==> src/rtl/isa_pkg.sv <==
// Shared ISA definitions for the decode/control slice: opcodes, instruction
// field positions and the control word handed to execute.
package isa_pkg;

    typedef enum logic [3:0] {
        OP_ADD = 4'h0,
        OP_SUB = 4'h1,
        OP_AND = 4'h2,
        OP_OR  = 4'h3,
        OP_LSL = 4'h4,
        OP_CMP = 4'h5,
        OP_SET = 4'h6,
        OP_LDR = 4'h7,
        OP_STR = 4'h8,
        OP_B   = 4'h9,
        OP_BEQ = 4'hA,
        OP_BGE = 4'hB
    } op_e;

    localparam int OP_MSB  = 31;
    localparam int OP_LSB  = 28;
    localparam int RD_MSB  = 27;
    localparam int RD_LSB  = 24;
    localparam int RS1_MSB = 23;
    localparam int RS1_LSB = 20;
    localparam int RS2_MSB = 19;
    localparam int RS2_LSB = 16;
    localparam int IMM_MSB = 15;
    localparam int IMM_LSB = 0;

    typedef struct packed {
        logic [3:0]  alu_sel;
        logic [3:0]  rd;
        logic [3:0]  rs1;
        logic [3:0]  rs2;
        logic [31:0] imm;
        logic        use_imm;
        logic        reg_we;
        logic        mem_re;
        logic        mem_we;
    } ctrl_t;

    function automatic logic [31:0] sext16(input logic [15:0] v);
        return {{16{v[15]}}, v};
    endfunction

endpackage

==> src/rtl/flag_tracker.sv <==
// Architectural Z/N flags plus the count of CMPs still in flight, with
// sticky error detection for illegal opcodes and unmatched flag returns.
module flag_tracker
    import isa_pkg::*;
#(
    parameter int PEND_W = 2
) (
    input  logic clk,
    input  logic rst,
    input  logic cmp_accept,
    input  logic illegal_accept,
    input  logic flag_valid,
    input  logic flag_zero,
    input  logic flag_negative,
    output logic z,
    output logic n,
    output logic pending_zero,
    output logic pending_full,
    output logic err
);

    localparam logic [PEND_W-1:0] PEND_ONE = 1;

    logic [PEND_W-1:0] pend_q, pend_d;
    logic              z_q, z_d;
    logic              n_q, n_d;
    logic              err_q, err_d;
    logic              flag_ok;

    // A flag return pairs with an older CMP or with one accepted this same cycle.
    always_comb begin
        flag_ok = flag_valid && ((pend_q != '0) || cmp_accept);
        pend_d  = pend_q;
        z_d     = z_q;
        n_d     = n_q;
        err_d   = err_q;
        if (flag_ok) begin
            z_d = flag_zero;
            n_d = flag_negative;
        end
        if (cmp_accept && !flag_ok && (pend_q != '1)) begin
            pend_d = pend_q + PEND_ONE;
        end else if (flag_ok && !cmp_accept) begin
            pend_d = pend_q - PEND_ONE;
        end
        if (illegal_accept || (flag_valid && !flag_ok)) begin
            err_d = 1'b1;
        end
    end

    always_ff @(posedge clk) begin
        if (rst) begin
            pend_q <= '0;
            z_q    <= 1'b0;
            n_q    <= 1'b0;
            err_q  <= 1'b0;
        end else begin
            pend_q <= pend_d;
            z_q    <= z_d;
            n_q    <= n_d;
            err_q  <= err_d;
        end
    end

    assign z            = z_q;
    assign n            = n_q;
    assign pending_zero = (pend_q == '0);
    assign pending_full = (pend_q == '1);
    assign err          = err_q;

endmodule

==> src/rtl/decode_ctrl.sv <==
// Decode/control stage: decodes fetched instructions into a registered
// control word for execute and resolves branches locally against Z/N.
module decode_ctrl
    import isa_pkg::*;
#(
    parameter int PEND_W = 2
) (
    input  logic        clk,
    input  logic        rst,
    input  logic        if_valid,
    input  logic [31:0] if_instr,
    input  logic [31:0] if_pc,
    output logic        if_ready,
    output logic        ex_valid,
    input  logic        ex_ready,
    output logic [3:0]  ex_alu_sel,
    output logic [3:0]  ex_rd,
    output logic [3:0]  ex_rs1,
    output logic [3:0]  ex_rs2,
    output logic [31:0] ex_imm,
    output logic        ex_use_imm,
    output logic        ex_reg_we,
    output logic        ex_mem_re,
    output logic        ex_mem_we,
    input  logic        flag_valid,
    input  logic        flag_zero,
    input  logic        flag_negative,
    output logic        br_taken,
    output logic [31:0] br_target,
    output logic        err
);

    logic [3:0]  op;
    logic [15:0] imm16;
    ctrl_t       ctrl_dec;
    logic        is_fwd, is_cmp, is_br, is_cbr, is_ill, br_cond;
    logic        z, n, pending_zero, pending_full;
    logic        stall, accept;

    ctrl_t       ctrl_q, ctrl_d;
    logic        ex_valid_q, ex_valid_d;
    logic        br_taken_q, br_taken_d;
    logic [31:0] br_target_q, br_target_d;

    assign op    = if_instr[OP_MSB:OP_LSB];
    assign imm16 = if_instr[IMM_MSB:IMM_LSB];

    always_comb begin
        ctrl_dec         = '0;
        ctrl_dec.alu_sel = op;
        ctrl_dec.rd      = if_instr[RD_MSB:RD_LSB];
        ctrl_dec.rs1     = if_instr[RS1_MSB:RS1_LSB];
        ctrl_dec.rs2     = if_instr[RS2_MSB:RS2_LSB];
        is_fwd           = 1'b0;
        is_cmp           = 1'b0;
        is_br            = 1'b0;
        is_cbr           = 1'b0;
        is_ill           = 1'b0;
        br_cond          = 1'b0;
        case (op_e'(op))
            OP_ADD, OP_SUB, OP_AND, OP_OR, OP_LSL: begin
                is_fwd          = 1'b1;
                ctrl_dec.reg_we = 1'b1;
            end
            OP_CMP: begin
                is_fwd = 1'b1;
                is_cmp = 1'b1;
            end
            OP_SET: begin
                is_fwd           = 1'b1;
                ctrl_dec.reg_we  = 1'b1;
                ctrl_dec.use_imm = 1'b1;
                ctrl_dec.imm     = {16'h0000, imm16};
            end
            OP_LDR: begin
                is_fwd           = 1'b1;
                ctrl_dec.reg_we  = 1'b1;
                ctrl_dec.mem_re  = 1'b1;
                ctrl_dec.use_imm = 1'b1;
                ctrl_dec.imm     = sext16(imm16);
            end
            OP_STR: begin
                is_fwd           = 1'b1;
                ctrl_dec.mem_we  = 1'b1;
                ctrl_dec.use_imm = 1'b1;
                ctrl_dec.imm     = sext16(imm16);
            end
            OP_B: begin
                is_br   = 1'b1;
                br_cond = 1'b1;
            end
            OP_BEQ: begin
                is_br   = 1'b1;
                is_cbr  = 1'b1;
                br_cond = z;
            end
            OP_BGE: begin
                is_br   = 1'b1;
                is_cbr  = 1'b1;
                br_cond = !n;
            end
            default: is_ill = 1'b1;
        endcase
    end

    // Conditional branches wait out every in-flight CMP so they see final flags.
    assign stall    = if_valid && ((is_cbr && !pending_zero) || (is_cmp && pending_full));
    assign if_ready = (!ex_valid_q || ex_ready) && !stall;
    assign accept   = if_valid && if_ready;

    flag_tracker #(
        .PEND_W(PEND_W)
    ) u_flag_tracker (
        .clk           (clk),
        .rst           (rst),
        .cmp_accept    (accept && is_cmp),
        .illegal_accept(accept && is_ill),
        .flag_valid    (flag_valid),
        .flag_zero     (flag_zero),
        .flag_negative (flag_negative),
        .z             (z),
        .n             (n),
        .pending_zero  (pending_zero),
        .pending_full  (pending_full),
        .err           (err)
    );

    always_comb begin
        ex_valid_d = ex_valid_q;
        ctrl_d     = ctrl_q;
        if (accept && is_fwd) begin
            ex_valid_d = 1'b1;
            ctrl_d     = ctrl_dec;
        end else if (ex_ready) begin
            ex_valid_d = 1'b0;
        end
        br_taken_d  = accept && is_br && br_cond;
        br_target_d = br_taken_d ? (if_pc + (sext16(imm16) << 2)) : 32'h0;
    end

    always_ff @(posedge clk) begin
        if (rst) begin
            ex_valid_q  <= 1'b0;
            ctrl_q      <= '0;
            br_taken_q  <= 1'b0;
            br_target_q <= '0;
        end else begin
            ex_valid_q  <= ex_valid_d;
            ctrl_q      <= ctrl_d;
            br_taken_q  <= br_taken_d;
            br_target_q <= br_target_d;
        end
    end

    assign ex_valid   = ex_valid_q;
    assign ex_alu_sel = ctrl_q.alu_sel;
    assign ex_rd      = ctrl_q.rd;
    assign ex_rs1     = ctrl_q.rs1;
    assign ex_rs2     = ctrl_q.rs2;
    assign ex_imm     = ctrl_q.imm;
    assign ex_use_imm = ctrl_q.use_imm;
    assign ex_reg_we  = ctrl_q.reg_we;
    assign ex_mem_re  = ctrl_q.mem_re;
    assign ex_mem_we  = ctrl_q.mem_we;
    assign br_taken   = br_taken_q;
    assign br_target  = br_target_q;

endmodule

==> config.mk <==
export PLATFORM = asap7
export DESIGN_NAME = decode_ctrl
export DESIGN_NICKNAME = d
export VERILOG_FILES = /design/src/rtl/isa_pkg.sv /design/src/rtl/flag_tracker.sv /design/src/rtl/decode_ctrl.sv
export SDC_FILE = /design/constraint.sdc
export NUM_CORES = 1
export LEC_CHECK = 0
export BUFFER_PORTS_ARGS = -buffer_cell BUFx4_ASAP7_75t_R
export CAP_MARGIN = 20
export CORE_MARGIN = 1
export CORE_UTILIZATION = 55
export CORNER = TC
export CTS_CLUSTER_DIAMETER = 50
export DETAILED_ROUTE_END_ITERATION = 6
export HOLD_SLACK_MARGIN = 15.0
export PLACE_DENSITY = 0.89
export SYNTH_ARGS = -nofsm -noshare
export SYNTH_HDL_FRONTEND = slang
export SYNTH_SLANG_ARGS = --single-unit
==> constraint.sdc <==
# times in ps, capacitances in fF
create_clock -name clk -period 710 [get_ports clk]
set_input_delay 71 -clock clk [delete_from_list [all_inputs] [get_ports clk]]
set_output_delay 71 -clock clk [all_outputs]
set_load 2 [all_outputs]
* Word level (Yosys, flattened, before mapping)
Cells that the tools add are included.
Word-level totals: memory bits (writable) 0, bits in latches 0, bits in read-only memories 0, memories 0, register bits 91, input bits 71
Cells by class: div/mod/pow operators 0, shift operators 0, bitwise gates (word level) 1, $add $sub $neg 3, equality and inequality tests 13, multiply operators 0, order comparisons 0, mux-type cells 14, reduce and logical (&&, ||, !) cells 37
Operator list (number):
- $pmux 33 s2 | 1
- $add 32x32->32 | 1
- $eq 4x3->1 const B | 4
- $eq 4x4->1 const B | 4
- $logic_and 1x1->1 | 15
- $reduce_or 12->1 | 1
- $mux 1 | 10
- $reduce_or 9->1 | 1
- $eq 4x2->1 const B | 2
- $reduce_or 7->1 | 1
- $logic_not 1->1 | 6
- $reduce_bool 2->1 | 3
- $reduce_or 2->1 | 3
- $eq 4x1->1 const B | 1
- $logic_not 4->1 | 1
- $logic_or 1x1->1 | 4
- $mux 2 | 2
- $pmux 1 s3 | 1
- $reduce_or 3->1 | 1
- $add 2x1->2 const B | 1
- $eq 2x2->1 const B | 1
- $logic_not 2->1 | 1
- $ne 2x2->1 const B | 1
- $sub 2x1->2 const B | 1
- $not 1->1 | 1

* Depth between registers and ports, before layout
Gate-level depths: netlist (run 1).
depth after elaboration 16, depth in mapped cells 10, mapped depth without buffers 9

* Cells and area by module
From an unflattened synthesis (run 1), not the netlist that was laid out.
Unflattened totals: cell total of the unflattened synthesis 642, area total of the unflattened synthesis 78.134 um^2
Modules (own cells, without submodules):
- decode_ctrl | cells an instance 608, instances 1, area each 74.110 um^2
- flag_tracker | cells an instance 34, instances 1, area each 4.024 um^2

* Worst setup path before layout (run 1)
OpenSTA, ideal clock, no wires.
kind input to register, start input port if_instr[0], end register br_target_q[20], in the netlist br_target[20], stages on the path 10, path slack 351.3 ps, setup time 21.4 ps, data required time 688.6 ps, path buffers 1, arrival 337.3 ps, path through AND2x2 > FAx1 > INVx1 > MAJx2 > OA211x2 > OR2x2 > AO32x1 > BUFx6f > OR5x1 > NAND3x1
Between the ends: longest elaborated chain between the ends 1
RTL lines:
- from (decl) | line decode_ctrl.sv:11 | input logic [31:0] if_instr,
- $add 32x32->32 | line decode_ctrl.sv:138 | br_target_d = br_taken_d ? (if_pc + (sext16(imm16) << 2)) : 32'h0;
- to (signal assigned) | line decode_ctrl.sv:151 | br_target_q <= br_target_d;
- to (decl) | line decode_ctrl.sv:43 | logic [31:0] br_target_q, br_target_d;
Every way passes these cells. A chain may end at the register's enable or synchronous reset.

* Worst setup path in the final report (run 1)
start register u_flag_tracker.pend_q[1], end register br_target_q[26], in the netlist br_target[26]
Between the ends: longest elaborated chain between the ends 12
RTL lines:
- from (decl) | line flag_tracker.sv:24 | logic [PEND_W-1:0] pend_q, pend_d;
- from (signal assigned) | line flag_tracker.sv:58 | pend_q <= pend_d;
- $logic_not 2->1 | line flag_tracker.sv:67 | assign pending_zero = (pend_q == '0);
- $logic_not 1->1 | line decode_ctrl.sv:107 | assign stall = if_valid && ((is_cbr && !pending_zero) || (is_cmp && pending_full));
- $logic_and 1x1->1 | line decode_ctrl.sv:107
- $logic_or 1x1->1 * | line decode_ctrl.sv:107
- $logic_and 1x1->1 * | line decode_ctrl.sv:107
- $logic_not 1->1 * | line decode_ctrl.sv:108 | assign if_ready = (!ex_valid_q || ex_ready) && !stall;
- $logic_and 1x1->1 * | line decode_ctrl.sv:108
- $logic_and 1x1->1 * | line decode_ctrl.sv:109 | assign accept = if_valid && if_ready;
- $logic_and 1x1->1 * (2 in series) | line decode_ctrl.sv:137 | br_taken_d = accept && is_br && br_cond;
- $not 1->1 (no line) *
- $reduce_or 2->1 (no line) *
Mark *: on every way between the ends. The rest lies on a longest branch, timed or not.

==> metrics, run 1 <==
clock root buffer BUFx4; placed insts 837; CP endpoint kind flip-flop; Slew Limit Headroom 29.8%; Pins Over Slew Limit 0; final setup margin 264 ps; DP Worst Slack 246 ps; CTS H-tree depth 3; largest area contributor in the netlist DFFHQNx1; Total Routing Usage GR 10.6%; most used cell, CP AND4x1; Main synth FF type DFFHQNx1; peak supply drop 1.61 mV; vias in the first global route 5660; Worst EP arrival 498 ps; Period minus WS final 446 ps; switching share of power 30.2%; syn_area_per_cell 0.118 um2; ant diodes 0; DRC 0; Post-Syn Area 75.6 um2; Max stage delay cell, worst path INVx1; Site Rows 43; Final Hold Fails 0; Post-CTS Setup Bufs 0; hold_buf cts 0; initial cell density of the core 55.8%; Net Count, Synth 712; Post-CTS Resized 0; crit path buf inv count 1; total CTS buffers 9; worst min path class in2reg; number of library cell types mapped by synthesis 37; WL M4 166 um; Warnings, synthesis 1; Comb pwr share 30.4%; CP Class reg2reg; routed vias 5925; Final Hold Slack 24.8 ps; Tot Pwr 309 uW; CTS sink count 76; number of DRC markers in iteration 0 103; CTS tree done; Post-DP HPWL 1.34 mm; Cell Int Power 215 uW; cell breakdown of the critical path NAND2x1 > AND4x1 > OR3x2 > OR2x2 > INVx1 > AND4x1 > AO221x1 > OR3x1; RSZ-0062 raised after global routing no; most frequent cell after synthesis INVx1; largest net degree at the start of global routing 47; Adder-Cell Fraction of Synth Area 2.01%; CP Max Fanout 29; M3 routed wirelength 818 um; die height 13.7 um; DR WL/cell 1.93 um; Seq/Total Area, Yosys 29.3%; Top Metal Used M5; status complete, no violations; Core Region 135 um2; DRT Pass-1 Iters 4; Clock Power Share 26.5%; Power Dens Cells 3330 nW/um2; chip width 13.7 um; FF+latch count, synth 76; Synth area leaders DFFHQNx1 29%, AND2x2 7.8%, XOR2x2 6.4%, INVx1 5.9%, OA211x2 4.8%; clk_skew 5.28 ps; Antenna Violating Nets Remaining 0; Max Fclk 2240 MHz; Synth top area share 29.3%; Net Sw Power 93.3 uW; clock buffer depth 2; Flop pwr share 43.0%; area grow syn2layout 22.8%; Crit path largest cell delay 101 ps; Compound-Gate Fraction of Synth Area 24.1%; Ports 159; Placer Congestion 0.589; Mapped Cells 640; Worst-path clk slew 28 ps; final wirelength 1.65 mm; largest family of logic cells by synthesized area simple AND/OR/NAND/NOR gates; die area 188 um2; Worst-Skew Late Latency 66 ps; Largest delay share family, worst path simple AND/OR/NAND/NOR gates; Worst-Margin Slew 225 ps; DRT M2 WL 566 um; GR Overflow Total 0; share of layout cells above drive strength 1 50.8%; PortBufs 158; # setup viols final 0; Pleak 0.0909 uW; routed vias/inst 6.95; Synth async-reset ratio 0%; Max Cap Viol 0; Non-Filler Instances 853; first-pass GRT wire length 2.61 mm; fin crit share 62.8%; Final #Nets 835; Critical Path RT 763 ps; XOR/XNOR share of the synthesized area 9.55%; most frequent cells after synthesis 102 x INVx1, 76 x DFFHQNx1, 67 x AND2x2; Setup crit start kind flip-flop; setup tns final 0 ps; simple-gate share of the synthesized area 24.3%
-- cells in the final DEF (no fill, tap or decap), drive strengths merged, types with 19 or more instances in the layout --
| cell type | synthesis | final |
|---|---|---|
| INV | 103 | 106 |
| OR2 | 28 | 28 |
| AND2 | 67 | 67 |
| DFFHQN | 76 | 76 |
| AO22 | 19 | 19 |
| AO21 | 36 | 36 |
| OA21 | 29 | 29 |
| OA211 | 31 | 31 |
| BUF | 47 | 169 |
| XOR2 | 30 | 30 |
-- area by class of cell --
type	count	area [um2]
clock buffer	10	1.12
clock inverter	5	0.948
fill	695	42.6
inverter	103	4.52
multi-input combinational	414	45.3
sequential	76	22.2
tap	86	2.51
timing repair buffer	159	16.3
-- routing by layer --
| layer | up-vias | GRT usage [%] |
|---|---|---|
| M6 | 0 | 0 |
| M5 | 0 | 4.95 |
| M7 | - | 0 |
| M2 | 3030 | 20.5 |
| M1 | 2376 | - |
| M4 | 113 | 4.14 |
| M3 | 406 | 21.9 |
-- worst register-to-register path: cells and delay by family (launching register included) --
| kind | cells | stage delay, ps |
|---|---|---|
| and+or+nand+nor | 6 | 234 |
| buffers and inverters | 1 | 103 |
| DFF | 1 | 75 |
| AOI/OAI and AO/OA | 1 | 21 |
-- sequential cells by signal, summed over array words and instances, names as in the netlist, 2 cells and up --
| name | flops |
|---|---|
| br_target | 32 |
| ex_alu_sel | 4 |
| ex_imm | 17 |
| ex_rd | 4 |
| ex_rs1 | 4 |
| ex_rs2 | 4 |
| u_flag_tracker.pend_q | 2 |
-- power groups by stage --
stage / logic, uW / clock network [uW] / registers (uW)
after global placement: 92.0 / 0 / 138
after CTS: 93.6 / 82.8 / 133
after floorplan: 67.7 / 0 / 138
after global routing: 97.8 / 86.4 / 133
final: 94.0 / 82.0 / 133
after detailed placement: 93.2 / 0 / 138
-- stage by stage --
step / area (um2) / util, %
2_1_floorplan: 75.6 / -
5_1_grt: 92.8 / 68.5
3_5_place_dp: 90.6 / 66.9
6_report: 92.8 / 68.5
3_3_place_gp: 90.6 / 66.9
4_1_cts: 92.7 / 68.4
-- cells by family after synthesis --
family / after synthesis
AO/OA/AOI/OAI: 160
XOR/XNOR: 45
adder cells (fa/ha/maj): 11
flip-flops: 76
AND/OR/NAND/NOR: 198
buffers and inverters: 150
-- worst paths after layout --
path,slack (ps),endpoint,from,depth (start not counted)
max,264,br_target[26],u_flag_tracker.pend_q[1],8
min,25,ex_mem_we,rst,2
max reg2reg,264,br_target[26],u_flag_tracker.pend_q[1],8
min reg2reg,71,ex_mem_we,ex_mem_we,2
(Power assumes the default switching activity.)
==> run 2: changes to the inputs <==
CORE_UTILIZATION = 54   (was 55)
PLACE_DENSITY = 0.88   (was 0.89)
clock period = 430 ps   (was 710 ps; I/O delays follow)
==> metrics, run 2 (same netlist as run 1, synthesis figures left out) <==
share of layout cells above drive strength 1 51.5%; ant diodes 0; area grow syn2layout 24.2%; clk_skew 4.17 ps; Placer Congestion 0.587; CP endpoint kind flip-flop; chip width 13.8 um; Worst-Skew Late Latency 64 ps; Antenna Violating Nets Remaining 0; Worst-path clk slew 26 ps; Placed Area 91.0 um2; Final Util 68.7%; DR WL/cell 1.94 um; Worst-Margin Slew 224 ps; Largest register FFs 32; Post-DP HPWL 1.35 mm; switching share of power 27.4%; Pleak 0.0931 uW; Net Sw Power 152 uW; most frequent cells in the layout 167 x BUFx4, 102 x INVx1, 76 x DFFHQNx1; WL M4 157 um; routed vias/inst 6.88; fin crit share 79.8%; number of DRC markers in iteration 0 156; Comb pwr share 28.2%; r2r endpoint ex_reg_we; CTS tree done; Worst EP arrival 396 ps; Setup crit end ex_reg_we; Clock Power Share 32.2%; Core Region 137 um2; Final #Nets 846; total CTS buffers 9; R2R cell count 8; clock root buffer BUFx4; routed vias 5940; worst r2r src u_flag_tracker.pend_q[1]; peak supply drop 3.17 mV; internal reg-to-reg setup slack 87 ps; CTS sink count 76; Cell Int Power 402 uW; DRT M2 WL 562 um; RSZ-0062 raised after global routing no; Max Fclk 2910 MHz; Slew Limit Headroom 29.8%; clock buffer depth 2; Final Hold Slack 20.4 ps; Ports 159; worst setup path start u_flag_tracker.pend_q[1]; most common cell after layout, fill and taps aside BUFx4; Final Hold Fails 0; Site Rows 43; vias in the first global route 5677; largest net degree at the start of global routing 40; final wirelength 1.67 mm; die area 191 um2; DRT Pass-1 Iters 4; die height 13.8 um; worst min path class in2reg; PortBufs 158; Setup crit start kind flip-flop; M3 routed wirelength 846 um; # fillers 694; Total Routing Usage GR 10.8%; CP Max Fanout 27; Max Cap Viol 0; CTS H-tree depth 3; setup tns final 0 ps; CP Class reg2reg; first-pass GRT wire length 2.69 mm; DRC 0; Pins Over Slew Limit 0; Post-CTS Resized 0; Power Dens Cells 5900 nW/um2; # setup viols final 0; Critical Path RT 483 ps; Finished Cell Area 93.9 um2; area of the multi-input gates 45.3 um2; initial cell density of the core 55.3%; FF+latch area 22.2 um2; GR Overflow Total 0; Flop pwr share 39.6%; status complete, no violations; Period minus WS final 343 ps
## run 2: how the worst min path moves through the flow
stage / end / start / cells past startpoint / slack, ps
after floorplan: br_target[0] / if_pc[0] / 1 / 50
after detailed placement: ex_mem_we / ex_mem_we / 2 / 70
after CTS: ex_valid / ex_ready / 3 / 17
after global placement: ex_alu_sel[3] / ex_alu_sel[3] / 2 / 70
after global routing: br_target[0] / if_pc[0] / 3 / 16
final: br_target[3] / if_instr[1] / 3 / 20
## run 2: stage by stage
step,worst slack [ps],std cells,power [uW]
6_report,86.9,864,554
2_1_floorplan,99.3,640,340
5_1_grt,77.6,864,570
3_3_place_gp,51.1,842,381
3_5_place_dp,46.1,842,383
4_1_cts,92.5,864,556
## run 2: cell type report
cell class	instances	area share, %
well taps	86	2.67
inverters	103	4.82
clock inverters	2	0.233
repair buffers	170	18.2
flip-flops and latches	76	23.6
multi-input cells	414	48.2
clock buffers	13	2.25
## run 2: timing repair
action,CTS,global route
setup buffers,0,0
endpoints found under the hold margin,9,0
hold buffers,7,0
## run 2: per-layer routing
layer	track usage [%]	share of wire [%]
M4	4.02	9.4
M2	21.3	34
M6	0	0.18
M5	4.71	6.1
M7	0	0.060
M3	22.5	51
## run 2: power groups by stage
stage                     sequential, uW  combinational (uW)  clock (uW)
after floorplan                      228                 112           0
after global placement               228                 152           0
after detailed placement             228                 155           0
after CTS                            219                 156         180
after global routing                 220                 163         187
final                                219                 156         178
## run 2: worst max-delay path, stage by stage (launching register included)
cell,delay [ps]
DFFHQNx1,75
NAND2x1,31
AND4x1,40
OR3x2,29
AO21x1,31
BUFx3,43
AND2x2,32
AO31x2,23
AND2x2,19
==> run 3: changes to the inputs <==
CORE_UTILIZATION = 49   (was 54)
PLACE_DENSITY = 0.85   (was 0.88)
clock period = 300 ps   (was 430 ps; I/O delays follow)
==> metrics, run 3 (same netlist as run 1, synthesis figures left out) <==
status complete, no violations; GR Overflow Total 0; ant diodes 0; die area 208 um2; Core Region 150 um2; Power Dens Cells 8430 nW/um2; RSZ-0062 raised after global routing no; peak supply drop 3.25 mV; Antenna Violating Nets Remaining 0; initial cell density of the core 50.3%; Ports 159; Worst-path clk slew 28 ps; WHS Path Cells 4; clock root buffer BUFx4; Slew Limit Headroom 69.5%; first-pass GRT wire length 2.89 mm; FF+latch area 22.2 um2; clk_skew 5.56 ps; Post-DP HPWL 1.46 mm; area grow syn2layout 32.9%; Largest register FFs 32; routed vias/inst 6.83; Pins Over Slew Limit 0; Setup crit start kind flip-flop; Clock Power Share 33.9%; setup tns final 0 ps; internal reg-to-reg setup slack 8 ps; final wirelength 1.80 mm; # setup viols final 0; worst min path class in2reg; Period minus WS final 292 ps; Worst EP arrival 355 ps; Net Sw Power 236 uW; Cell Int Power 610 uW; Comb pwr share 29.0%; clock buffer depth 2; total CTS buffers 9; worst r2r src u_flag_tracker.pend_q[1]; number of DRC markers in iteration 0 180; Max Fclk 3430 MHz; Final #Nets 910; vias in the first global route 6175; largest net degree at the start of global routing 35; switching share of power 27.9%; R2R cell count 7; Flop pwr share 37.1%; chip width 14.4 um; Final Hold Fails 0; DRC 0; most common cell after layout, fill and taps aside BUFx4; Critical Path RT 363 ps; Tot Pwr 847 uW; area of the multi-input gates 45.4 um2; # fillers 715; CP Class reg2reg; Hold Startpoint if_pc[16]; Final Util 66.9%; Worst-Margin Slew 97.7 ps; CTS H-tree depth 3; Pleak 0.102 uW; Max Cap Viol 0; most frequent cells in the layout 166 x BUFx4, 101 x INVx1, 76 x DFFHQNx1; PortBufs 158; CTS sink count 76; final setup margin 8.22 ps; DR WL/cell 1.92 um; Site Rows 45; Placer Congestion 0.576; share of layout cells above drive strength 1 55.4%; fin crit share 97.3%; routed vias 6375; DRT Pass-1 Iters 4; Worst-Skew Late Latency 67 ps; CP endpoint kind flip-flop; die height 14.4 um; Non-Filler Instances 933; DP Worst Slack -39.7 ps; r2r endpoint ex_rd[2]; placed insts 890; CTS tree done; Hold Path End br_target[16]; CP Max Fanout 31; Total Routing Usage GR 10.6%
run 3: final cells by class:
cell class / count / area share [%]
multi-input combinational: 414 / 45.2
timing repair buffer: 234 / 22.7
sequential: 76 / 22.1
inverter: 103 / 4.54
tap: 90 / 2.61
clock buffer: 12 / 2.22
clock inverter: 4 / 0.682
run 3: per-layer routing:
metal / up-vias / GRT usage [%] / part of all wire, % / wire length, um
M1: 2527 / - / - / -
M2: 3313 / 20.8 / 33 / 589
M3: 428 / 22.0 / 50 / 898
M4: 105 / 4.89 / 12 / 211
M5: 2 / 4.01 / 5.3 / 96
M6: 0 / 0 / 0 / 0
M7: - / 0 / 0 / 0
run 3: what timing repair did:
| action | CTS | global route |
|---|---|---|
| resized for setup | 1 | 3 |
| endpoints found under the hold margin | 18 | 6 |
| hold buffers | 20 | 6 |
| setup buffers | 1 | 0 |
| pin swaps | 0 | 5 |
| endpoints found under the setup margin | 18 | 14 |
run 3: power by group through the flow:
stage                     combinational (uW)  clock, uW  sequential [uW]
after floorplan                          160          0              327
after global placement                   235          0              327
after detailed placement                 238          0              327
after CTS                                243        289              314
after global routing                     256        299              315
final                                    246        287              314
run 3: worst max path at each step:
stage	start	end	slack [ps]	cells past startpoint
floorplan	if_instr[0]	br_target[20]	-11	10
global placement	if_instr[0]	br_target[24]	-38	11
detailed placement	if_instr[0]	br_target[28]	-40	11
CTS	u_flag_tracker.pend_q[0]	br_target[27]	6	8
global route	u_flag_tracker.pend_q[1]	br_target[20]	2	7
finish	u_flag_tracker.pend_q[1]	ex_rd[2]	8	7
run 3: stage by stage:
stage,hold slack (ps),cell area [um2]
after CTS,15.3,99.9
after floorplan,37.0,75.7
after detailed placement,57.1,95.4
after global routing,15.0,100
after global placement,57.4,95.4
final,17.7,100
run 3: critical path, stage by stage (launching register included):
cell	delay (ps)
DFFHQNx1	67
NOR2x1	23
AND5x1	28
OR3x2	40
AO21x1	30
BUFx6f	28
OR2x2	31
OA211x2	35
